Note: the PDK is modified. The flow below ran on ASAP7 with modified .lib files, in which the cells' delays, pin capacitances and power were randomly rescaled. The results are therefore not those of the original ASAP7. The other PDK files (.lef, .gds, wire RC) are unchanged.

--- config.mk ---
export PLATFORM = asap7
export DESIGN_NAME = idli_issue_m
export DESIGN_NICKNAME = d
export VERILOG_FILES = /design/src/rtl/idli_issue_m.sv
export SDC_FILE = /design/constraint.sdc
export NUM_CORES = 1
export LEC_CHECK = 0
export ABC_AREA = 1
export BUFFER_PORTS_ARGS = -buffer_cell BUFx2_ASAP7_75t_R
export CORE_MARGIN = 1
export CORE_UTILIZATION = 35
export CORNER = TC
export DETAILED_ROUTE_END_ITERATION = 10
export REMOVE_ABC_BUFFERS = 1
export SLEW_MARGIN = 10
export SYNTH_ARGS = -nofsm -noshare
export SYNTH_HDL_FRONTEND = slang
export SYNTH_SLANG_ARGS = --single-unit
export TC_NLDM_LIB_FILES = /design/modified/asap7sc7p5t_AO_RVT_TT_nldm_211120.lib /design/modified/asap7sc7p5t_INVBUF_RVT_TT_nldm_220122.lib /design/modified/asap7sc7p5t_OA_RVT_TT_nldm_211120.lib /design/modified/asap7sc7p5t_SIMPLE_RVT_TT_nldm_211120.lib /design/modified/asap7sc7p5t_SEQ_RVT_TT_nldm_220123.lib
--- constraint.sdc ---
# times in ps, capacitances in fF
create_clock -name i_is_gck -period 277 [get_ports i_is_gck]
set_input_delay 41.55 -clock i_is_gck [delete_from_list [all_inputs] [get_ports i_is_gck]]
set_output_delay 41.55 -clock i_is_gck [all_outputs]
set_load 2 [all_outputs]
--- src/rtl/idli_issue_m.sv ---
// idli issue sequencer: sync counter, encoding-load select,
// conditional-execution tracking and multi-period stall.
module idli_issue_m #(
  parameter int COND_W  = 8,
  parameter int MULTI_W = 4
) (
  input  logic                    i_is_gck,
  input  logic                    i_is_rst,
  input  logic                    i_is_word_vld,
  input  logic                    i_is_rhs_sqi,
  input  logic [MULTI_W-1:0]      i_is_multi_cnt,
  input  logic                    i_is_cond_wr,
  input  logic [COND_W-1:0]       i_is_cond,
  input  logic [$clog2(COND_W):0] i_is_cond_len,
  input  logic                    i_is_pred,
  input  logic                    i_is_redirect,
  output logic [1:0]              o_is_ctr,
  output logic                    o_is_enc_vld,
  output logic                    o_is_cur_vld,
  output logic                    o_is_exec,
  output logic                    o_is_stall,
  output logic                    o_is_cex_act
);

  localparam int LEN_W = $clog2(COND_W) + 1;

  typedef enum logic {
    RUN,
    MULTI
  } state_t;

  state_t             state_q, state_d;
  logic [1:0]         ctr_q;
  logic               cur_vld_q, cur_vld_d;
  logic               exec_q, exec_d;
  logic [COND_W-1:0]  mask_q, mask_d;
  logic [LEN_W-1:0]   len_q, len_d;
  logic [MULTI_W-1:0] mcnt_q, mcnt_d;

  logic               period;
  logic               commit;
  logic               in_multi;
  logic               exit_multi;
  logic               hold_multi;
  logic               go_multi;
  logic               redir;
  logic               cex_ld;
  logic               enc;
  logic [COND_W-1:0]  eff_mask;
  logic [LEN_W-1:0]   eff_len;

  always_comb begin
    period     = (ctr_q == 2'd3);
    commit     = cur_vld_q && exec_q;
    in_multi   = (state_q == MULTI);
    exit_multi = in_multi && (mcnt_q <= MULTI_W'(1));
    hold_multi = in_multi && !exit_multi;
    // The exit edge of a stall behaves like a normal RUN edge.
    redir      = (!in_multi || exit_multi) && commit
                 && i_is_redirect;
    go_multi   = !in_multi && commit && !redir
                 && (i_is_multi_cnt != '0);
    cex_ld     = !in_multi && commit && !redir
                 && i_is_cond_wr && (i_is_cond_len != '0);
    enc        = period && i_is_word_vld
                 && !(cur_vld_q && i_is_rhs_sqi)
                 && !hold_multi && !go_multi && !redir;
    eff_mask   = cex_ld ? i_is_cond : mask_q;
    eff_len    = cex_ld ? i_is_cond_len : len_q;
  end

  always_comb begin
    state_d   = (go_multi || hold_multi) ? MULTI : RUN;
    cur_vld_d = (go_multi || hold_multi) ? 1'b1 : enc;
    mcnt_d    = mcnt_q;
    exec_d    = exec_q;
    mask_d    = eff_mask;
    len_d     = eff_len;
    if (go_multi) begin
      mcnt_d = i_is_multi_cnt;
    end else if (in_multi) begin
      mcnt_d = mcnt_q - MULTI_W'(1);
    end
    if (redir) begin
      mask_d = '0;
      len_d  = '0;
    end else if (enc) begin
      if (eff_len == '0) begin
        exec_d = 1'b1;
      end else begin
        exec_d = (eff_mask[0] == i_is_pred);
        mask_d = eff_mask >> 1;
        len_d  = eff_len - LEN_W'(1);
      end
    end
  end

  always_ff @(posedge i_is_gck) begin
    if (i_is_rst) begin
      ctr_q     <= 2'd0;
      state_q   <= RUN;
      cur_vld_q <= 1'b0;
      exec_q    <= 1'b0;
      mask_q    <= '0;
      len_q     <= '0;
      mcnt_q    <= '0;
    end else begin
      ctr_q <= ctr_q + 2'd1;
      if (period) begin
        state_q   <= state_d;
        cur_vld_q <= cur_vld_d;
        exec_q    <= exec_d;
        mask_q    <= mask_d;
        len_q     <= len_d;
        mcnt_q    <= mcnt_d;
      end
    end
  end

  assign o_is_ctr     = ctr_q;
  assign o_is_enc_vld = enc;
  assign o_is_cur_vld = cur_vld_q;
  assign o_is_exec    = cur_vld_q && exec_q;
  assign o_is_stall   = in_multi;
  assign o_is_cex_act = (len_q != '0);

endmodule

--- asap7_excerpts/config.mk ---
# Some lines of asap7/config.mk
# The design's config.mk overrides what is set with ?=.
export DONT_USE_CELLS          = *x1p*_ASAP7* *xp*_ASAP7*
export DONT_USE_CELLS          += SDF* ICG*
export IO_PLACER_H             ?= M4
export IO_PLACER_V             ?= M5
export PLACE_DENSITY ?= 0.60
export MIN_ROUTING_LAYER       ?= M2
export MIN_CLK_ROUTING_LAYER   ?= M4
export MAX_ROUTING_LAYER       ?= M7
--- asap7_excerpts/tech.lef ---
# Some lines of asap7/lef/asap7_tech_1x_201209.lef
LAYER M2
  TYPE ROUTING ;
  DIRECTION HORIZONTAL ;
  WIDTH 0.018 ;
  PITCH 0.045 0.036 ;
END M2
LAYER M3
  TYPE ROUTING ;
  DIRECTION VERTICAL ;
  PITCH 0.036 ;
  WIDTH 0.018 ;
END M3
LAYER M4
  TYPE ROUTING ;
  DIRECTION HORIZONTAL ;
  PITCH 0.048 ;
  WIDTH 0.024 ;
END M4
LAYER M5
  TYPE ROUTING ;
  DIRECTION VERTICAL ;
  PITCH 0.048 ;
  WIDTH 0.024 ;
END M5
LAYER M6
  TYPE ROUTING ;
  DIRECTION HORIZONTAL ;
  PITCH 0.064 ;
  WIDTH 0.032 ;
END M6
LAYER M7
  TYPE ROUTING ;
  DIRECTION VERTICAL ;
  PITCH 0.064 ;
  WIDTH 0.032 ;
  TYPE ROUTING ;
  DIRECTION VERTICAL ;
END M7
# Some lines of asap7/lef/asap7sc7p5t_28_R_1x_220121a.lef
SITE asap7sc7p5t
  CLASS CORE ;
  SIZE 0.054 BY 0.270 ;
END asap7sc7p5t
--- asap7_excerpts/setRC.tcl ---
# Some lines of asap7/setRC.tcl
# Resistance in kohm and capacitance in fF, per um of wire. Final timing uses extracted values instead.
set_layer_rc -layer M2 -resistance 4.62311E-02 -capacitance 1.84542E-01
set_layer_rc -layer M3 -resistance 3.63251E-02 -capacitance 1.53955E-01
set_layer_rc -layer M4 -resistance 2.03083E-02 -capacitance 1.89434E-01
set_layer_rc -layer M5 -resistance 1.93005E-02 -capacitance 1.71593E-01
set_layer_rc -layer M6 -resistance 1.18619E-02 -capacitance 1.76146E-01
set_layer_rc -layer M7 -resistance 1.25311E-02 -capacitance 1.47030E-01
set_wire_rc -signal -resistance 3.23151E-02 -capacitance 1.73323E-01
set_wire_rc -clock -resistance 5.13971E-02 -capacitance 1.44549E-01
--- asap7_excerpts/modified/cells.lib ---
/* modified .lib (not the original values) */
/* An excerpt, not the whole library; the values are the modified ones that the flow read. It holds,
   for a selection of cell families, the type with the most total area after synthesis of the first
   run. Some cells of the worst setup path after layout of the first run are included. Some of that
   path's arcs have their delay table, with only the index points near the path's slews and loads.
   Further tables are examples, with their first few index points only. Units and nominal
   conditions, the same in each file, are given once. Other cells, attributes and tables are
   omitted. */
/* /design/modified/asap7sc7p5t_AO_RVT_TT_nldm_211120.lib (modified) */
library (asap7sc7p5t_AO_RVT_TT_nldm_211120) {
  delay_model : table_lookup;
  capacitive_load_unit (1,ff);
  leakage_power_unit : "1pW";
  time_unit : "1ps";
  voltage_unit : "1V";
  input_threshold_pct_fall : 50;
  input_threshold_pct_rise : 50;
  nom_voltage : 0.7;
  output_threshold_pct_fall : 50;
  output_threshold_pct_rise : 50;
  slew_lower_threshold_pct_fall : 10;
  slew_lower_threshold_pct_rise : 10;
  slew_upper_threshold_pct_fall : 90;
  slew_upper_threshold_pct_rise : 90;
  lu_table_template (delay_template_7x7_x1) {
    variable_1 : input_net_transition;
    variable_2 : total_output_net_capacitance;
  }
  cell (AO21x1_ASAP7_75t_R) {
    area : 0.08748;
    leakage_power () {
      value : 82.5064;
    }
    pin (Y) {
      direction : output;
      function : "(A1 * A2) + (B)";
      max_capacitance : 46.08;
      timing () {
        related_pin : "A1";
        timing_sense : positive_unate;
        timing_type : combinational;
        cell_rise (delay_template_7x7_x1) {
          index_1 ("5, 10");
          index_2 ("0.72, 1.44");
          values ( \
            "20.1942, 24.1578", \
            "21.536, 25.4977" \
          );
        }
      }
    }
    pin (A1) {
      direction : input;
      capacitance : 0.572706;
    }
    pin (A2) {
      direction : input;
      capacitance : 0.587121;
    }
    pin (B) {
      direction : input;
      capacitance : 0.587859;
    }
  }
}
/* /design/modified/asap7sc7p5t_INVBUF_RVT_TT_nldm_220122.lib (modified) */
library (asap7sc7p5t_INVBUF_RVT_TT_nldm_211120) {
  lu_table_template (delay_template_7x7_x1) {
    variable_1 : input_net_transition;
    variable_2 : total_output_net_capacitance;
  }
  cell (BUFx2_ASAP7_75t_R) {
    area : 0.0729;
    leakage_power () {
      value : 73.67;
    }
    pin (Y) {
      direction : output;
      function : "A";
      max_capacitance : 92.16;
    }
    pin (A) {
      direction : input;
      capacitance : 0.507565;
    }
  }
  cell (BUFx6f_ASAP7_75t_R) {
    area : 0.1458;
    pin (Y) {
      direction : output;
      function : "A";
      max_capacitance : 184.32;
      timing () {
        related_pin : "A";
        timing_sense : positive_unate;
        timing_type : combinational;
        cell_rise (delay_template_7x7_x1) {
          index_1 ("5, 10, 20, 40");
          index_2 ("2.88, 5.76");
          values ( \
            "13.9545, 16.2549", \
            "15.5989, 17.8946", \
            "18.7392, 21.0256", \
            "23.4748, 25.8312" \
          );
        }
      }
    }
    pin (A) {
      direction : input;
      capacitance : 1.14273;
    }
  }
  cell (INVx1_ASAP7_75t_R) {
    area : 0.04374;
    leakage_power () {
      value : 20.4635;
    }
    pin (Y) {
      direction : output;
      function : "!A";
      max_capacitance : 46.08;
    }
    pin (A) {
      direction : input;
      capacitance : 0.644725;
    }
  }
  cell (INVx3_ASAP7_75t_R) {
    area : 0.0729;
    pin (Y) {
      direction : output;
      function : "!A";
      max_capacitance : 92.16;
      timing () {
        related_pin : "A";
        timing_sense : negative_unate;
        timing_type : combinational;
        cell_fall (delay_template_7x7_x1) {
          index_1 ("20, 40, 80");
          index_2 ("1.44, 2.88");
          values ( \
            "12.1598, 15.9323", \
            "15.8073, 21.057", \
            "20.4124, 27.731" \
          );
        }
      }
    }
    pin (A) {
      direction : input;
      capacitance : 1.83753;
    }
  }
}
/* /design/modified/asap7sc7p5t_OA_RVT_TT_nldm_211120.lib (modified) */
library (asap7sc7p5t_OA_RVT_TT_nldm_211120) {
  lu_table_template (delay_template_7x7_x1) {
    variable_1 : input_net_transition;
    variable_2 : total_output_net_capacitance;
  }
  cell (OAI21x1_ASAP7_75t_R) {
    area : 0.11664;
    leakage_power () {
      value : 58.8357;
    }
    pin (Y) {
      direction : output;
      function : "(!A1 * !A2) + (!B)";
      max_capacitance : 46.08;
      timing () {
        related_pin : "A1";
        timing_sense : negative_unate;
        timing_type : combinational;
        cell_rise (delay_template_7x7_x1) {
          index_1 ("5, 10");
          index_2 ("0.72, 1.44");
          values ( \
            "12.5012, 15.9495", \
            "14.3368, 17.8197" \
          );
        }
      }
    }
    pin (A1) {
      direction : input;
      capacitance : 1.10128;
    }
    pin (A2) {
      direction : input;
      capacitance : 0.942972;
    }
    pin (B) {
      direction : input;
      capacitance : 1.23818;
    }
  }
}
/* /design/modified/asap7sc7p5t_SIMPLE_RVT_TT_nldm_211120.lib (modified) */
library (asap7sc7p5t_SIMPLE_RVT_TT_nldm_211120) {
  lu_table_template (delay_template_7x7_x1) {
    variable_1 : input_net_transition;
    variable_2 : total_output_net_capacitance;
  }
  power_lut_template (power_template_7x7_x1) {
    variable_1 : input_transition_time;
    variable_2 : total_output_net_capacitance;
  }
  cell (AND2x2_ASAP7_75t_R) {
    area : 0.08748;
    leakage_power () {
      value : 62.9101;
    }
    pin (Y) {
      direction : output;
      function : "(A * B)";
      max_capacitance : 92.16;
      timing () {
        related_pin : "A";
        timing_sense : positive_unate;
        timing_type : combinational;
        cell_rise (delay_template_7x7_x1) {
          index_1 ("5, 10, 20");
          index_2 ("1.44, 2.88, 5.76");
          values ( \
            "20.4065, 24.1694, 30.7071", \
            "21.6785, 25.4301, 31.993", \
            "24.1028, 27.848, 34.3942" \
          );
        }
      }
    }
    pin (A) {
      direction : input;
      capacitance : 0.343161;
    }
    pin (B) {
      direction : input;
      capacitance : 0.373689;
    }
  }
  cell (NAND2x1_ASAP7_75t_R) {
    area : 0.08748;
    leakage_power () {
      value : 62.0401;
    }
    pin (Y) {
      direction : output;
      function : "(!A) + (!B)";
      max_capacitance : 46.08;
      internal_power () {
        related_pin : "B";
        rise_power (power_template_7x7_x1) {
          index_1 ("5, 10, 20");
          index_2 ("0.72, 1.44, 2.88");
          values ( \
            "0.157055, 0.163302, 0.168363", \
            "0.150876, 0.155771, 0.161433", \
            "0.144764, 0.148488, 0.15413" \
          );
        }
      }
    }
    pin (A) {
      direction : input;
      capacitance : 0.881263;
    }
    pin (B) {
      direction : input;
      capacitance : 0.881395;
    }
  }
  cell (NAND2x2_ASAP7_75t_R) {
    area : 0.1458;
    pin (Y) {
      direction : output;
      function : "(!A) + (!B)";
      max_capacitance : 92.16;
      timing () {
        related_pin : "B";
        timing_sense : negative_unate;
        timing_type : combinational;
        cell_fall (delay_template_7x7_x1) {
          index_1 ("20, 40");
          index_2 ("1.44, 2.88");
          values ( \
            "9.4337, 12.0799", \
            "11.868, 15.5303" \
          );
        }
      }
    }
    pin (A) {
      direction : input;
      capacitance : 1.71062;
    }
    pin (B) {
      direction : input;
      capacitance : 1.81517;
    }
  }
  cell (NOR2x1_ASAP7_75t_R) {
    area : 0.08748;
    leakage_power () {
      value : 44.3139;
    }
    pin (Y) {
      direction : output;
      function : "(!A * !B)";
      max_capacitance : 46.08;
    }
    pin (A) {
      direction : input;
      capacitance : 0.761034;
    }
    pin (B) {
      direction : input;
      capacitance : 0.773057;
    }
  }
  cell (NOR2x2_ASAP7_75t_R) {
    area : 0.1458;
    pin (Y) {
      direction : output;
      function : "(!A * !B)";
      max_capacitance : 92.16;
      timing () {
        related_pin : "B";
        timing_sense : negative_unate;
        timing_type : combinational;
        cell_fall (delay_template_7x7_x1) {
          index_1 ("10, 20");
          index_2 ("2.88, 5.76");
          values ( \
            "16.6303, 23.5956", \
            "21.3713, 28.6237" \
          );
        }
      }
    }
    pin (A) {
      direction : input;
      capacitance : 1.4674;
    }
    pin (B) {
      direction : input;
      capacitance : 1.55863;
    }
  }
  cell (OR3x1_ASAP7_75t_R) {
    area : 0.08748;
    leakage_power () {
      value : 50.3811;
    }
    pin (Y) {
      direction : output;
      function : "(A) + (B) + (C)";
      max_capacitance : 46.08;
      timing () {
        related_pin : "A";
        timing_sense : positive_unate;
        timing_type : combinational;
        cell_rise (delay_template_7x7_x1) {
          index_1 ("5, 10");
          index_2 ("0.72, 1.44, 2.88");
          values ( \
            "12.3734, 15.2195, 20.6281", \
            "13.9318, 16.7725, 22.1896" \
          );
        }
      }
      internal_power () {
        related_pin : "C";
        rise_power (power_template_7x7_x1) {
          index_1 ("5, 10, 20");
          index_2 ("0.72, 1.44");
          values ( \
            "0.0811427, 0.0845376", \
            "0.0781509, 0.0814828", \
            "0.0750369, 0.0776422" \
          );
        }
      }
    }
    pin (A) {
      direction : input;
      capacitance : 0.455462;
    }
    pin (B) {
      direction : input;
      capacitance : 0.425858;
    }
    pin (C) {
      direction : input;
      capacitance : 0.426078;
    }
  }
  cell (XOR2x2_ASAP7_75t_R) {
    area : 0.16038;
    leakage_power () {
      value : 105.29;
    }
    pin (Y) {
      direction : output;
      function : "(A * !B) + (!A * B)";
      max_capacitance : 92.16;
      timing () {
        related_pin : "A";
        timing_sense : positive_unate;
        timing_type : combinational;
        when : "!B";
        cell_rise (delay_template_7x7_x1) {
          index_1 ("5, 10");
          index_2 ("1.44, 2.88");
          values ( \
            "25.981, 30.3872", \
            "27.3415, 31.7448" \
          );
        }
      }
    }
    pin (A) {
      direction : input;
      capacitance : 0.782711;
    }
    pin (B) {
      direction : input;
      capacitance : 0.826226;
    }
  }
}
/* /design/modified/asap7sc7p5t_SEQ_RVT_TT_nldm_220123.lib (modified) */
library (asap7sc7p5t_SEQ_RVT_TT_nldm_220123) {
  lu_table_template (delay_template_7x7) {
    variable_1 : input_net_transition;
    variable_2 : total_output_net_capacitance;
  }
  power_lut_template (passive_power_template_7x1) {
    variable_1 : input_transition_time;
  }
  cell (DFFHQNx1_ASAP7_75t_R) {
    area : 0.2916;
    leakage_power () {
      value : 80.4079;
    }
    pin (QN) {
      direction : output;
      function : "IQN";
      max_capacitance : 46.08;
      timing () {
        related_pin : "CLK";
        timing_sense : non_unate;
        timing_type : rising_edge;
        cell_rise (delay_template_7x7) {
          index_1 ("20, 40");
          index_2 ("1.44, 2.88");
          values ( \
            "65.8293, 75.0365", \
            "72.0968, 81.3105" \
          );
        }
      }
    }
    pin (CLK) {
      direction : input;
      capacitance : 0.313326;
      internal_power () {
        when : "(!D * !QN)";
        fall_power (passive_power_template_7x1) {
          index_1 ("5, 10, 20");
          values ( \
            "0.70582, 0.701598, 0.694342" \
          );
        }
      }
    }
    pin (D) {
      direction : input;
      capacitance : 0.368823;
    }
    ff (IQN,IQNN) {
      clocked_on : "CLK";
      next_state : "!D";
    }
  }
}
The following results are with the modified .lib, not the original.
======== Word level (Yosys, flattened, before mapping) ========
Cells that the tools add are included.
operators by class
  eq/ne operators ......................... 2
  reductions and logical operators ........ 31
  multiplexer cells ....................... 13
  bitwise operators ....................... 1
  add/sub/neg operators ................... 3
  $lt $le $gt $ge ......................... 1
operator list
  operator                                              count
  2-to-1 mux 8 bit                                      4
  2-to-1 mux 4 bit                                      6
  logical AND 1 bit                                     16
  nonzero test 4 bit                                    3
  subtractor 4 x 1 -> 4 bit (second input constant)     2
  zero test 1 bit                                       6
  <= comparator 4 x 1 -> 1 bit (second input constant)  1
  zero test 4 bit                                       1
  2-to-1 mux 1 bit                                      3
  AND reduction 3 bit                                   1
  adder 2 x 1 -> 2 bit (second input constant)          1
  == test 2 bit (second input constant)                 1
  logical OR 1 bit                                      2
  AND reduction 2 bit                                   1
  nonzero test 2 bit                                    1
  == test 1 bit                                         1
  NOT 1 bit                                             1
storage, ports and cells
  word-level logic and storage cells ...... 58
  register bits ........................... 21
  input bits .............................. 23
  output and inout port bits .............. 7

======== Logic depth before layout (Yosys ltp) ========
Gate-level depths: netlist of the first run.
  depth in word-level cells ............... 14
  depth in mapped cells ................... 12
  mapped depth without buffers ............ 11

======== Worst setup path before layout of the first run ========
OpenSTA, ideal clock, no wires.
  path kind ............................... flip-flop to flip-flop
  start point ............................. reg cur_vld_q, in the netlist o_is_cur_vld
  end point ............................... reg len_q[2]
  setup time .............................. 23.2 ps
  data required time ...................... 253.8 ps
  buffers on the path ..................... 1
  data arrival time ....................... 291.2 ps
  clock period less this slack ............ 314.4 ps
  slack ................................... -37.4 ps
  cell stages (with the launch flop) ...... 12
  cells stage by stage .................... DFFHQNx1 -> INVx3 -> NAND2x2 -> NOR2x2 -> NAND2x2 -> NAND2x2 -> NOR2x2 -> OAI21x1 -> BUFx4f -> OAI21x1 -> NAND2x1 -> NAND2x1
between the ends
  word-level cells in the longest chain between the ends .. 12
  elaborated cells between the ends (all ways) .. 22
  classes of those cells .................. 1 x add/sub; 4 x mux; 17 x reduce/logical
ends and longest elaborated chain
  item                                                                 RTL line    text
  start, declared                                                      34          logic cur_vld_q, cur_vld_d;
  start signal, assigned                                               111         cur_vld_q <= cur_vld_d;
  logical AND 1 bit                                                    54          commit = cur_vld_q && exec_q;
  logical AND 1 bit                                                    59          redir = (!in_multi || exit_multi) && commit
  logical AND 1 bit                                                    60          && i_is_redirect;
  zero test 1 bit                                                      61, 63, 67
  logical AND 1 bit                                                    61, 63
  logical AND 1 bit (2 in a row)                                       64          && i_is_cond_wr && (i_is_cond_len != '0);
  2-to-1 mux 4 bit                                                     69          eff_len = cex_ld ? i_is_cond_len : len_q;
  subtractor 4 x 1 -> 4 bit / zero test 4 bit (equally long branches)  93, 88
  2-to-1 mux 4 bit                                                     88          if (eff_len == '0) begin
  2-to-1 mux 4 bit                                                     87          end else if (enc) begin
  2-to-1 mux 4 bit *                                                   84          if (redir) begin
  end signal, assigned                                                 114         len_q <= len_d;
  end, declared                                                        37          logic [LEN_W-1:0] len_q, len_d;
Mark *: on every way between the ends. The rest lies on a longest branch, timed or not.
A chain may end at the register's enable or synchronous reset.

======== Worst setup path in the final report of the first run ========
  start point ............................. reg cur_vld_q, in the netlist o_is_cur_vld
  end point ............................... out o_is_enc_vld
between the ends
  word-level cells in the longest chain between the ends .. 9
  elaborated cells between the ends (all ways) .. 14
  classes of those cells .................. 14 x reduce/logical
ends and longest elaborated chain
  item                 RTL line  text
  logical AND 1 bit    54
  logical AND 1 bit    59
  logical AND 1 bit    60
  zero test 1 bit      61, 67
  logical AND 1 bit    61        go_multi = !in_multi && commit && !redir
  logical AND 1 bit    62        && (i_is_multi_cnt != '0);
  zero test 1 bit      67        && !hold_multi && !go_multi && !redir;
  logical AND 1 bit    67
  logical AND 1 bit *  67
  end, declared        18        output logic o_is_enc_vld,
Marks and branches as above.

======== Use of the excerpt's cells after synthesis of the first run ========
instances and area
  library cell                   count  area (um2)
  DFFHQNx1                       21     6.124
  NAND2x1                        43     3.762
  OR3x1                          16     1.400
  OAI21x1                        11     1.283
  AO21x1                         12     1.050
  AND2x2                         11     0.962
  INVx1                          21     0.919
  NAND2x2                        6      0.875
  XOR2x2                         4      0.642
  NOR2x1                         7      0.612
  NOR2x2                         3      0.437
  BUFx2                          5      0.364
  BUFx6f                         2      0.292
  INVx3                          1      0.073
  types not in the excerpt (10)  39     4.564
  all cells                      202    23.357

======== Worst setup path after layout of the first run, arc by arc ========
Extracted parasitics: loads include the wires, and delays are computed at the effective capacitance, not at the whole load.
launch
  path kind ............................... flip-flop to output port
  clock arrival at the launching flip-flop .. 44.0 ps
arcs
  library cell  pins     edge in and out  wire delay to the input (ps)  slew at the input (ps)  fanout  load capacitance (fF)  arc delay (ps)  arrival at the output (ps)
  DFFHQNx1      CLK->QN  rise->rise       0.0                           33.3                    2       2.52                   76.8            120.9
  INVx3         A->Y     rise->fall       0.2                           39.9                    2       2.39                   19.2            140.2
  NAND2x2       A->Y     fall->rise       0.2                           21.2                    2       2.78                   17.1            157.5
  NOR2x2        B->Y     rise->fall       0.2                           19.0                    5       5.13                   26.3            184.0
  NAND2x2       A->Y     fall->rise       0.4                           37.7                    2       2.95                   22.4            206.8
  NAND2x2       B->Y     rise->fall       0.3                           23.4                    2       2.33                   11.5            218.6
  NOR2x2        A->Y     fall->rise       0.2                           13.3                    2       1.88                   18.0            236.9
  BUFx6f        A->Y     rise->rise       0.1                           22.0                    2       2.23                   18.6            255.6
  BUFx6f        A->Y     rise->rise       0.3                           7.6                     1       2.21                   14.2            270.1
at the end point
  data arrival time ....................... 270.4 ps
  data required time ...................... 235.4 ps
  slack ................................... -34.9 ps

The following results are with the modified .lib, not the original.
==> results of run 1 <==
[registers in the layout (all words and copies together), names as in the netlist]
name,flops
mask_q,8
len_q,4
mcnt_q,4
o_is_ctr,2
exec_q,1
o_is_cur_vld,1
o_is_stall,1
[cell families (layout without fill, tap and decap cells)]
logic type / Yosys count / after routing / share of synthesized area
AO/OA/AOI/OAI: 41 / 41 / 0.183
XOR/XNOR: 5 / 5 / 0.0343
buffers and inverters: 32 / 101 / 0.0805
flip-flops: 21 / 21 / 0.262
AND/OR/NAND/NOR: 103 / 103 / 0.440
[through the flow]
step,hold WS (ps),instances,setup TNS [ps],power (mW),setup slack [ps]
final,39.7,329,-410,0.181,-34.9
after global routing,39.1,329,-614,0.185,-47.5
after CTS,38.7,329,-423,0.181,-38.2
after detailed placement,69.7,321,-360,0.147,-28.1
after global placement,69.2,321,-284,0.147,-23.7
after floorplan,39.9,194,-1177,0.129,-92.2
[per-layer routing]
layer,wire [um],vias up,global-route usage,part of all wire
M1,-,787,-,-
M2,167,942,0.120,0.38
M3,215,62,0.120,0.49
M4,31,22,0.0189,0.071
M5,23,0,0.0160,0.053
M6,0,0,0,0
M7,0,-,0,0
[cell usage in the layout (no fill, tap or decap), types with 9 or more instances in the layout]
master | Yosys | routed
BUFx3 | 0 | 35
DFFHQNx1 | 21 | 21
OA21x2 | 11 | 11
NAND2x1 | 43 | 43
AO21x1 | 12 | 12
BUFx2 | 5 | 31
BUFx6f | 2 | 9
INVx1 | 21 | 19
OR3x1 | 16 | 16
NAND3x1 | 10 | 10
OAI21x1 | 11 | 11
[how the worst max path moves through the flow]
stage                    to         start
6_report       o_is_enc_vld  o_is_cur_vld
2_1_floorplan     mask_q[0]   o_is_ctr[1]
3_5_place_dp       len_q[2]  o_is_cur_vld
4_1_cts        o_is_enc_vld  o_is_cur_vld
5_1_grt        o_is_enc_vld  o_is_cur_vld
3_3_place_gp      mask_q[0]  o_is_cur_vld
[cell type report]
| class | instances | area, um^2 |
|---|---|---|
| Clock buffer | 3 | 0.219 |
| Fill cell | 378 | 31.8 |
| Inverter | 24 | 1.14 |
| Tap cell | 58 | 1.69 |
| Multi-Input combinational cell | 149 | 15.8 |
| Sequential cell | 21 | 6.12 |
| Clock inverter | 1 | 0.0729 |
| Timing Repair Buffer | 73 | 6.53 |
[power by group through the flow]
stage,clock (mW),sequential [mW],combinational [mW]
floorplan,0,0.118,0.0116
global placement,0,0.117,0.0295
CTS,0.0386,0.113,0.0304
global route,0.0411,0.113,0.0318
finish,0.0381,0.112,0.0301
detailed placement,0,0.117,0.0296
[worst reg2reg max path, stage by stage (launching register included)]
cell and delay (ps):
DFFHQNx1 76, INVx3 23, NAND2x2 13, NOR2x2 27, BUFx6f 24, NAND2x2 10, NAND2x1 14, NAND2x1 14
NAND2x1 17, OAI21x1 17, BUFx3 25, OAI21x1 18, NAND2x1 11, NAND2x1 9
[repair_timing]
item,in CTS,in global routing
setup buffers,4,1
resized for setup,16,1
endpoints found under the setup margin,18,18
pin swaps,10,5
==> reports/summary.txt, run 1 <==
run status = finished, violations left
failing checks = negative setup slack
family with the most delay on the worst path = simple AND/OR/NAND/NOR gates
vias per std cell = 5.51
final count of negative-setup-slack endpoints = 17
pins over their slew limit = 0
cells on worst reg2reg path = 13
largest net degree at the start of global routing = 16
max_slew headroom = 0.830
Syn Area/Cell = 0.116 um^2
most area-hungry cell type in the Yosys netlist = DFFHQNx1
Max stage delay cell, worst path = DFFHQNx1
slew of the pin with the lowest slew margin = 54.5 ps
IR drop worst, VDD = 1.83 mV
ordered cell list for the critical path = INVx3, NAND2x2, NOR2x2, NAND2x2, NAND2x2, NOR2x2, BUFx6f, BUFx6f
wire length of the first global-routing pass = 769 um
power per cell area = 5710 nW/um^2
fraction of power consumed by combinational cells = 0.167
switching part of the total = 0.221
Setup Skew = 5.11 ps
number of buffers inserted by port buffering = 29
global-route congestion overflow total = 0
number of vias after detailed routing = 1813
CTS tree = done
clock share of power = 0.211
1st-pass router iterations = 3
most used flip-flop cell after synthesis = DFFHQNx1
core area = 63.4 um^2
Crit path largest cell delay = 77 ps
hold path start = i_is_rst
post-route setup slack = -34.9 ps
clock tree buffer depth = 2
final critical-path required period = 312 ps
Worst Path Class, Setup = register to output port
share of post-route cells with drive strength above 1 = 0.465
period utilisation layout = 1.13
Layout Area Growth over Synthesis = 35.4%
drc violations = 0
detailed placement HPWL = 357 um
dominant cell by count in the synthesized netlist = NAND2x1
sequential group share of total power = 0.622
wire per inst = 1.33 um
worst reg2reg setup slack = -34 ps
Crit path depth = 8
violation count after the first detailed-routing iteration = 13
netlist area before placement = 23.4 um^2
sequential share of the synthesized area = 0.262
overall die area = 103 um^2
clock input transition at the sequential cells of the worst setup and hold paths = 33 ps
width of the die = 10.2 um
leading post-synthesis cells by instance count = NAND2x1 (43), DFFHQNx1 (21), INVx1 (21), OR3x1 (16), AO21x1 (12)
most numerous cell on the critical path = NAND2x2
source of the worst register-to-register timing path = o_is_cur_vld
Seq cells post-synth = 21
Hold Path Class = input port to register
CTS Sinks = 21
endpoint class of the critical path = output port
unique cell type count in the Yosys netlist = 24
clock insertion delay at the later pin of the skew report = 44 ps
placement-stage cell area = 30.2 um^2
clock buffer count from CTS = 3
largest cells by area after synthesis = DFFHQNx1 (26%), NAND2x1 (16%), NAND3x1 (6.9%)
arrival time worst endpoint = 270 ps
Placer Congestion = 0.510
Net count, final = 295
top cell type's share of synthesized area = 0.262
Core Util, Final = 0.499
Worst Hold Path EP = o_is_ctr[0]
required time reported for the critical path endpoint = 235 ps
buffer type at the clock tree root = BUFx2
RSZ-0062 raised after global routing = true
floorplan row count = 29
overall routed net length = 437 um
Die Ht = 10.2 um
leakage power = 18.8 nW
initial cell density of the core = 0.368
number of global-route vias before repair = 1907
startpoint kind of the worst setup timing path = register
maximum operating frequency = 3.21 GHz
CP max FO = 5
Internal Pwr Total = 141 uW
all-layer global routing usage = 0.0568
CP Buf/Inv Count = 3
Max Cap Viol = 0
Final Hold Fails = 0
post-synthesis instance total = 202
remaining antenna violation count after routing = 0
antenna cell count = 0
CTS hold repair buffers = 0
instance count along the most critical hold path = 3
Async S/R FF share, synth = 0
number of warnings printed during yosys synthesis = 1
reported net switching power = 39.9 uW
count of pins on the block boundary = 30
destination of the worst register-to-register timing path = len_q[2]
H-tree lvl count = 1
post-route cell area = 31.6 um^2
No activity file was read; power rests on OpenSTA's default activity.
==> inputs of run 2 (changes only) <==
--- a/config.mk
+++ b/config.mk
@@ -6,11 +6,12 @@
 export NUM_CORES = 1
 export LEC_CHECK = 0
 export ABC_AREA = 1
-export BUFFER_PORTS_ARGS = -buffer_cell BUFx2_ASAP7_75t_R
+export CORE_ASPECT_RATIO = 0.5
 export CORE_MARGIN = 1
 export CORE_UTILIZATION = 35
 export CORNER = TC
 export DETAILED_ROUTE_END_ITERATION = 10
+export DONT_BUFFER_PORTS = 1
 export REMOVE_ABC_BUFFERS = 1
 export SLEW_MARGIN = 10
 export SYNTH_ARGS = -nofsm -noshare
The following results are with the modified .lib, not the original.
==> run 2 against run 1 <==
The run still ends with negative setup slack unresolved. Total power about the same. Register-to-register slack better by 6 ps. Fmax down 0.38%. Via count down 2.2%. Worst hold slack worse by 25 ps. Clock-buffer cell count up 1. Largest cell class unchanged. Highest routed layer unchanged.
==> reports/summary.txt, run 2 (same netlist as run 1, synthesis figures left out) <==
run status = finished, violations left (unchanged)
failing checks = negative setup slack (unchanged)
violation count after the first detailed-routing iteration = 13 (unchanged)
most common library cell in the layout ignoring fill and taps = NAND2x1 (unchanged)
width of the die = 13.6 um (was 10.2 um)
Final Hold Fails = 0 (unchanged)
Worst Path Class, Setup = register to output port (unchanged)
overall routed net length = 455 um (was 437 um)
IR drop worst, VDD = 1.69 mV (was 1.83 mV)
leakage power = 17.7 nW (was 18.8 nW)
number of vias after detailed routing = 1773 (was 1813)
largest net degree at the start of global routing = 14 (was 16)
drc violations = 0 (unchanged)
final count of negative-setup-slack endpoints = 15 (was 17)
count of pins on the block boundary = 30 (unchanged)
period utilisation layout = 1.13 (about the same)
final setup TNS = -364 ps (was -410 ps)
core area = 65.2 um^2 (was 63.4 um^2)
RSZ-0062 raised after global routing = true (unchanged)
slew of the pin with the lowest slew margin = 66.9 ps (was 54.5 ps)
clock input transition at the sequential cells of the worst setup and hold paths = 18 ps (was 33 ps)
final critical-path required period = 313 ps (was 312 ps)
share of post-route cells with drive strength above 1 = 0.412 (was 0.465)
Hold Path Class = input port to register (unchanged)
register with the highest flop count = mask_q (unchanged)
number of flip-flops in the largest register = 8 (unchanged)
startpoint kind of the worst setup timing path = register (unchanged)
required time reported for the critical path endpoint = 235 ps (about the same)
buffer type at the clock tree root = BUFx4 (was BUFx2)
antenna cell count = 0 (unchanged)
Die Ht = 7.78 um (was 10.2 um)
post-route setup slack = -36.1 ps (was -34.9 ps)
number of global-route vias before repair = 1747 (was 1907)
pins over their slew limit = 0 (unchanged)
wire per inst = 1.63 um (was 1.33 um)
Placer Congestion = 0.514 (was 0.510)
vias per std cell = 6.33 (was 5.51)
initial cell density of the core = 0.358 (was 0.368)
CTS Sinks = 21 (unchanged)
number of buffers inserted by port buffering = 0 (was 29)
all-layer global routing usage = 0.0570 (was 0.0568)
Setup Skew = 2.16 ps (was 5.11 ps)
Net count, final = 262 (was 295)
overall die area = 105 um^2 (was 103 um^2)
worst reg2reg setup slack = -29 ps (was -34 ps)
CP max FO = 3 (was 5)
detailed placement HPWL = 343 um (was 357 um)
highest-count cells in the layout ignoring fill and taps = NAND2x1 (42), BUFx3 (26), DFFHQNx1 (21), INVx1 (19), OR3x1 (16) (was NAND2x1 (43), BUFx3 (35), BUFx2 (31), DFFHQNx1 (21), INVx1 (19))
global-route congestion overflow total = 0 (unchanged)
max_slew headroom = 0.791 (was 0.830)
endpoint class of the critical path = output port (unchanged)
power per cell area = 6180 nW/um^2 (was 5710 nW/um^2)
1st-pass router iterations = 2 (was 3)
Layout fillers = 347 (was 378)
floorplan row count = 21 (was 29)
clock tree buffer depth = 2 (unchanged)
biggest regs = mask_q x8, len_q x4, mcnt_q x4 (unchanged)
maximum operating frequency = 3.19 GHz (was 3.21 GHz)
Layout Area Growth over Synthesis = 25.2% (was 35.4%)
clock buffer count from CTS = 3 (unchanged)
Max Cap Viol = 0 (unchanged)
clock insertion delay at the later pin of the skew report = 48 ps (was 44 ps)
wire length of the first global-routing pass = 771 um (was 769 um)
arrival time worst endpoint = 272 ps (was 270 ps)
H-tree lvl count = 1 (unchanged)
CTS tree = done (unchanged)
remaining antenna violation count after routing = 0 (unchanged)
Core Util, Final = 0.448 (was 0.499)
## run 2: critical path, stage by stage, from the launching register on
cell and delay (ps):
DFFHQNx1 72, INVx3 23, NAND2x2 14, BUFx6f 19, NOR2x2 12, NAND2x1 11, NAND2x1 17, NOR2x2 18
BUFx3 22, BUFx6f 16
## run 2: through the flow
stage	power, mW	setup slack, ps	hold WS (ps)	cell area (um^2)	cells
6_report	0.181	-36.1	14.4	29.2	280
5_1_grt	0.186	-47.5	16.6	29.2	280
4_1_cts	0.181	-39.1	0.636	29.0	279
3_5_place_dp	0.136	-30.7	41.8	26.8	267
3_3_place_gp	0.136	-23.7	42.0	26.8	267
2_1_floorplan	0.129	-92.2	39.9	22.6	194
## run 2: final timing paths
kind,from,endpoint,cells after the start
max reg2reg,o_is_cur_vld,len_q[2],13
max,o_is_cur_vld,o_is_enc_vld,9
min reg2reg,mask_q[6],mask_q[6],2
min,i_is_rst,o_is_ctr[0],2
## run 2: what timing repair did
| action | in CTS | in global routing |
|---|---|---|
| setup buffers | 5 | 0 |
| endpoints found under the setup margin | 16 | 18 |
| endpoints found under the hold margin | 4 | 1 |
| hold buffers | 3 | 1 |
| pin swaps | 14 | 9 |
| gates resized for setup | 21 | 3 |
## run 2: power breakdown
| group | switching, mW | total (mW) | internal (mW) |
|---|---|---|---|
| Combinational | 0.0116 | 0.0212 | 0.00960 |
| Sequential | 0.000915 | 0.113 | 0.112 |
| Clock | 0.0218 | 0.0461 | 0.0243 |
## run 2: routing by layer
metal | part of all wire | wire [um] | GRT usage
M6 | 0 | 0 | 0
M3 | 0.48 | 220 | 0.121
M5 | 0.040 | 18 | 0.0143
M4 | 0.062 | 28 | 0.0176
M2 | 0.41 | 187 | 0.123
M7 | 0 | 0 | 0
## run 2: cell type report
type	instances	area, um^2	area share
multi-input combinational	149	16.3	0.558
tap	42	1.22	0.0419
inverter	24	1.18	0.0404
sequential	21	6.12	0.209
clock buffer	4	0.379	0.0130
timing repair buffer	40	4.02	0.138
==> inputs of run 3 (changes only) <==
--- a/config.mk
+++ b/config.mk
@@ -5,7 +5,6 @@
 export SDC_FILE = /design/constraint.sdc
 export NUM_CORES = 1
 export LEC_CHECK = 0
-export ABC_AREA = 1
 export CORE_ASPECT_RATIO = 0.5
 export CORE_MARGIN = 1
 export CORE_UTILIZATION = 35
The following results are with the modified .lib, not the original.
==> run 3 against run 2 <==
The run still ends with negative setup slack unresolved. Total power is essentially flat. Synthesized area down 9.9%. Clock power hardly changed. Cell area is 8.4% lower. Largest power group unchanged. Highest routed layer unchanged. Clock-buffer cell count unchanged. Critical path depth is 3 lower. Fmax is 0.38% lower. First-iteration DRC count grew to 5.0 times the previous value. Non-clock buffer count up 8. Combinational power barely moved.
==> reports/summary.txt, run 3 <==
remaining antenna violation count after routing = 0 (unchanged)
leakage power = 16.0 nW (was 17.7 nW)
Setup Skew = 2.14 ps (was 2.16 ps)
clock tree buffer depth = 2 (unchanged)
destination of the worst register-to-register timing path = exec_q (was len_q[2])
all-layer global routing usage = 0.0576 (was 0.0570)
sequential group share of total power = 0.630 (was 0.627)
clock share of power = 0.254 (was 0.255)
sequential share of the synthesized area = 0.291 (was 0.262)
total length of routed M3 wires = 219 um (was 220 um)
biggest regs = mask_q x8, len_q x4, mcnt_q x4 (unchanged)
Placer Congestion = 0.541 (was 0.514)
worst reg2reg setup slack = -34 ps (was -29 ps)
unique cell type count in the Yosys netlist = 34 (was 24)
period utilisation layout = 1.13 (about the same)
wire length of the first global-routing pass = 733 um (was 771 um)
CTS tree = done (unchanged)
detailed placement HPWL = 338 um (was 343 um)
Layout fillers = 294 (was 347)
worst setup path endpoint = o_is_enc_vld (unchanged)
final standard cell count with taps included and fillers excluded = 256 (was 280)
violation count after the first detailed-routing iteration = 65 (was 13)
Async S/R FF share, synth = 0 (unchanged)
Layout Area Growth over Synthesis = 27.3% (was 25.2%)
dominant cell by count in the synthesized netlist = INVx1 (was NAND2x1)
clock buffer count from CTS = 3 (unchanged)
overall routed net length = 444 um (was 455 um)
fraction of power consumed by combinational cells = 0.116 (was 0.118)
max_slew headroom = 0.744 (was 0.791)
Core Util, Final = 0.455 (was 0.448)
Final Hold Fails = 0 (unchanged)
Seq cells post-synth = 21 (unchanged)
drc violations = 0 (unchanged)
most common library cell in the layout ignoring fill and taps = BUFx3 (was NAND2x1)
number of warnings printed during yosys synthesis = 1 (unchanged)
CP max FO = 8 (was 3)
switching part of the total = 0.182 (was 0.190)
register with the highest flop count = mask_q (unchanged)
most used flip-flop cell after synthesis = DFFHQNx1 (unchanged)
routed length on M2 = 178 um (was 187 um)
Syn Area/Cell = 0.123 um^2 (was 0.116 um^2)
floorplan row count = 20 (was 21)
maximum operating frequency = 3.18 GHz (was 3.19 GHz)
share of post-route cells with drive strength above 1 = 0.417 (was 0.412)
top cell type's share of synthesized area = 0.291 (was 0.262)
post-synthesis instance total = 171 (was 202)
clock input transition at the sequential cells of the worst setup and hold paths = 19 ps (was 18 ps)
ordered cell list for the critical path = OR2x6, INVx8, AO221x1, OR3x2, INVx4, BUFx6f (was INVx3, NAND2x2, BUFx6f, NOR2x2, NAND2x1, NAND2x1, NOR2x2, BUFx3, BUFx6f)
global-route congestion overflow total = 0 (unchanged)
highest-count cells in the layout ignoring fill and taps = BUFx3 (39), INVx1 (21), DFFHQNx1 (21), NAND2x1 (20), OA21x2 (12) (was NAND2x1 (42), BUFx3 (26), DFFHQNx1 (21), INVx1 (19), OR3x1 (16))
required time reported for the critical path endpoint = 235 ps (about the same)
Hold Path Class = input port to register (unchanged)
buffer type at the clock tree root = BUFx4 (unchanged)
initial cell density of the core = 0.357 (was 0.358)
failing checks = negative setup slack (unchanged)
number of flip-flops in the largest register = 8 (unchanged)
Worst Path Class, Setup = register to output port (unchanged)
Internal Pwr Total = 148 uW (was 146 uW)
DP Cell Count = 240 (was 267)
number of buffers inserted by port buffering = 0 (unchanged)
slew of the pin with the lowest slew margin = 82.0 ps (was 66.9 ps)
H-tree lvl count = 1 (unchanged)
CP Launch Point = o_is_cur_vld (unchanged)
netlist area before placement = 21.1 um^2 (was 23.4 um^2)
arrival time worst endpoint = 273 ps (was 272 ps)
antenna cell count = 0 (unchanged)
clock insertion delay at the later pin of the skew report = 48 ps (about the same)
width of the die = 13.0 um (was 13.6 um)
final count of negative-setup-slack endpoints = 16 (was 15)
cells on worst reg2reg path = 9 (was 13)
RSZ-0062 raised after global routing = true (unchanged)
post-route setup slack = -37.3 ps (was -36.1 ps)
startpoint kind of the worst setup timing path = register (unchanged)
power per cell area = 6740 nW/um^2 (was 6180 nW/um^2)
most area-hungry cell type in the Yosys netlist = DFFHQNx1 (unchanged)
run status = finished, violations left (unchanged)
endpoint class of the critical path = output port (unchanged)
CTS Sinks = 21 (unchanged)
worst setup timing slack at the placement stage = -39.3 ps (was -30.7 ps)
wire length on M4 = 22 um (was 28 um)
number of global-route vias before repair = 1671 (was 1747)
Max Cap Viol = 0 (unchanged)
Crit path largest cell delay = 66 ps (was 72 ps)
core area = 58.9 um^2 (was 65.2 um^2)
Net count, final = 240 (was 262)
final critical-path required period = 314 ps (was 313 ps)
Die Ht = 7.48 um (was 7.78 um)
overall die area = 97.1 um^2 (was 105 um^2)
vias per std cell = 6.72 (was 6.33)
source of the worst register-to-register timing path = o_is_cur_vld (unchanged)
leading post-synthesis cells by instance count = INVx1 (22), DFFHQNx1 (21), NAND2x1 (21), OA21x2 (12), AO32x1 (10) (was NAND2x1 (43), DFFHQNx1 (21), INVx1 (21), OR3x1 (16), AO21x1 (12))
number of vias after detailed routing = 1721 (was 1773)
largest net degree at the start of global routing = 12 (was 14)
IR drop worst, VDD = 3.20 mV (was 1.69 mV)
Max stage delay cell, worst path = DFFHQNx1 (unchanged)
1st-pass router iterations = 3 (was 2)
pins over their slew limit = 0 (unchanged)
reported net switching power = 32.9 uW (was 34.4 uW)
wire per inst = 1.73 um (was 1.63 um)
count of pins on the block boundary = 30 (unchanged)
largest cells by area after synthesis = DFFHQNx1 (29%), NAND2x1 (8.7%), OA21x2 (5.8%) (was DFFHQNx1 (26%), NAND2x1 (16%), NAND3x1 (6.9%))
-- run 3: cell types whose count changed after synthesis, moves of 5 or more --
cell,before,now
NAND2x2,6,0
OR3x1,16,3
AO32x1,0,10
OAI21x1,11,2
AND4x1,0,5
AND2x2,11,3
NAND2x1,43,21
OR5x1,0,5
-- run 3: stage by stage --
step	power (mW)	TNS [ps]	hold WS, ps	area (um^2)
floorplan	0.129	-687	35.1	20.4
global placement	0.137	-405	38.1	24.8
detailed placement	0.137	-454	38.6	24.8
CTS	0.182	-405	1.90	26.4
global route	0.186	-566	1.53	26.8
finish	0.181	-405	3.45	26.8
-- run 3: power by group through the flow --
stage	Clock, mW	Sequential (mW)	Combinational, mW
global placement	0	0.118	0.0190
floorplan	0	0.119	0.0101
global route	0.0504	0.114	0.0221
CTS	0.0471	0.114	0.0210
finish	0.0459	0.114	0.0210
detailed placement	0	0.118	0.0191
-- run 3: critical path: cells and delay by family (launching register included) --
family	cells	cell delay, ps
AOI/OAI and AO/OA	1	37
DFF	1	66
buffers and inverters	3	49
and+or+nand+nor	2	70
-- run 3: per-layer routing --
| layer | GRT usage | vias to the layer above | part of all wire |
|---|---|---|---|
| M7 | 0 | - | 0 |
| M1 | - | 707 | - |
| M5 | 0.0194 | 0 | 0.052 |
| M6 | 0 | 0 | 0 |
| M3 | 0.120 | 63 | 0.49 |
| M4 | 0.0166 | 27 | 0.050 |
| M2 | 0.123 | 924 | 0.40 |
-- run 3: cells by family (layout without fill, tap and decap cells) --
group           after synthesis  in the layout  share of synthesized area
compound gates               48             48                      0.262
xor+xnor                      2              2                     0.0152
buf+inv                      32             77                     0.0914
flops                        21             21                      0.291
simple gates                 68             68                      0.340
-- run 3: timing repair --
item | in CTS | in global routing
endpoints found under the hold margin | 6 | 0
setup buffers | 9 | 2
pin swaps | 19 | 6
hold buffers | 1 | 0
gates resized for setup | 9 | 5
setup endpoints to repair | 18 | 19
cloned | 0 | 0
-- run 3: layout make-up --
| type | instances | area, um^2 | area share |
|---|---|---|---|
| multi-input combinational | 118 | 13.2 | 0.492 |
| timing repair buffer | 48 | 4.65 | 0.174 |
| sequential | 21 | 6.12 | 0.229 |
| clock buffer | 4 | 0.379 | 0.0141 |
| inverter | 25 | 1.30 | 0.0484 |
| tap | 40 | 1.17 | 0.0435 |
-- run 3: how the worst min path moves through the flow --
stage,to,startpoint,cells past startpoint
floorplan,mcnt_q[1],i_is_rst,1
global placement,mcnt_q[1],i_is_rst,1
detailed placement,mcnt_q[1],i_is_rst,1
CTS,exec_q,i_is_rst,2
global route,len_q[2],i_is_rst,2
finish,len_q[2],i_is_rst,2
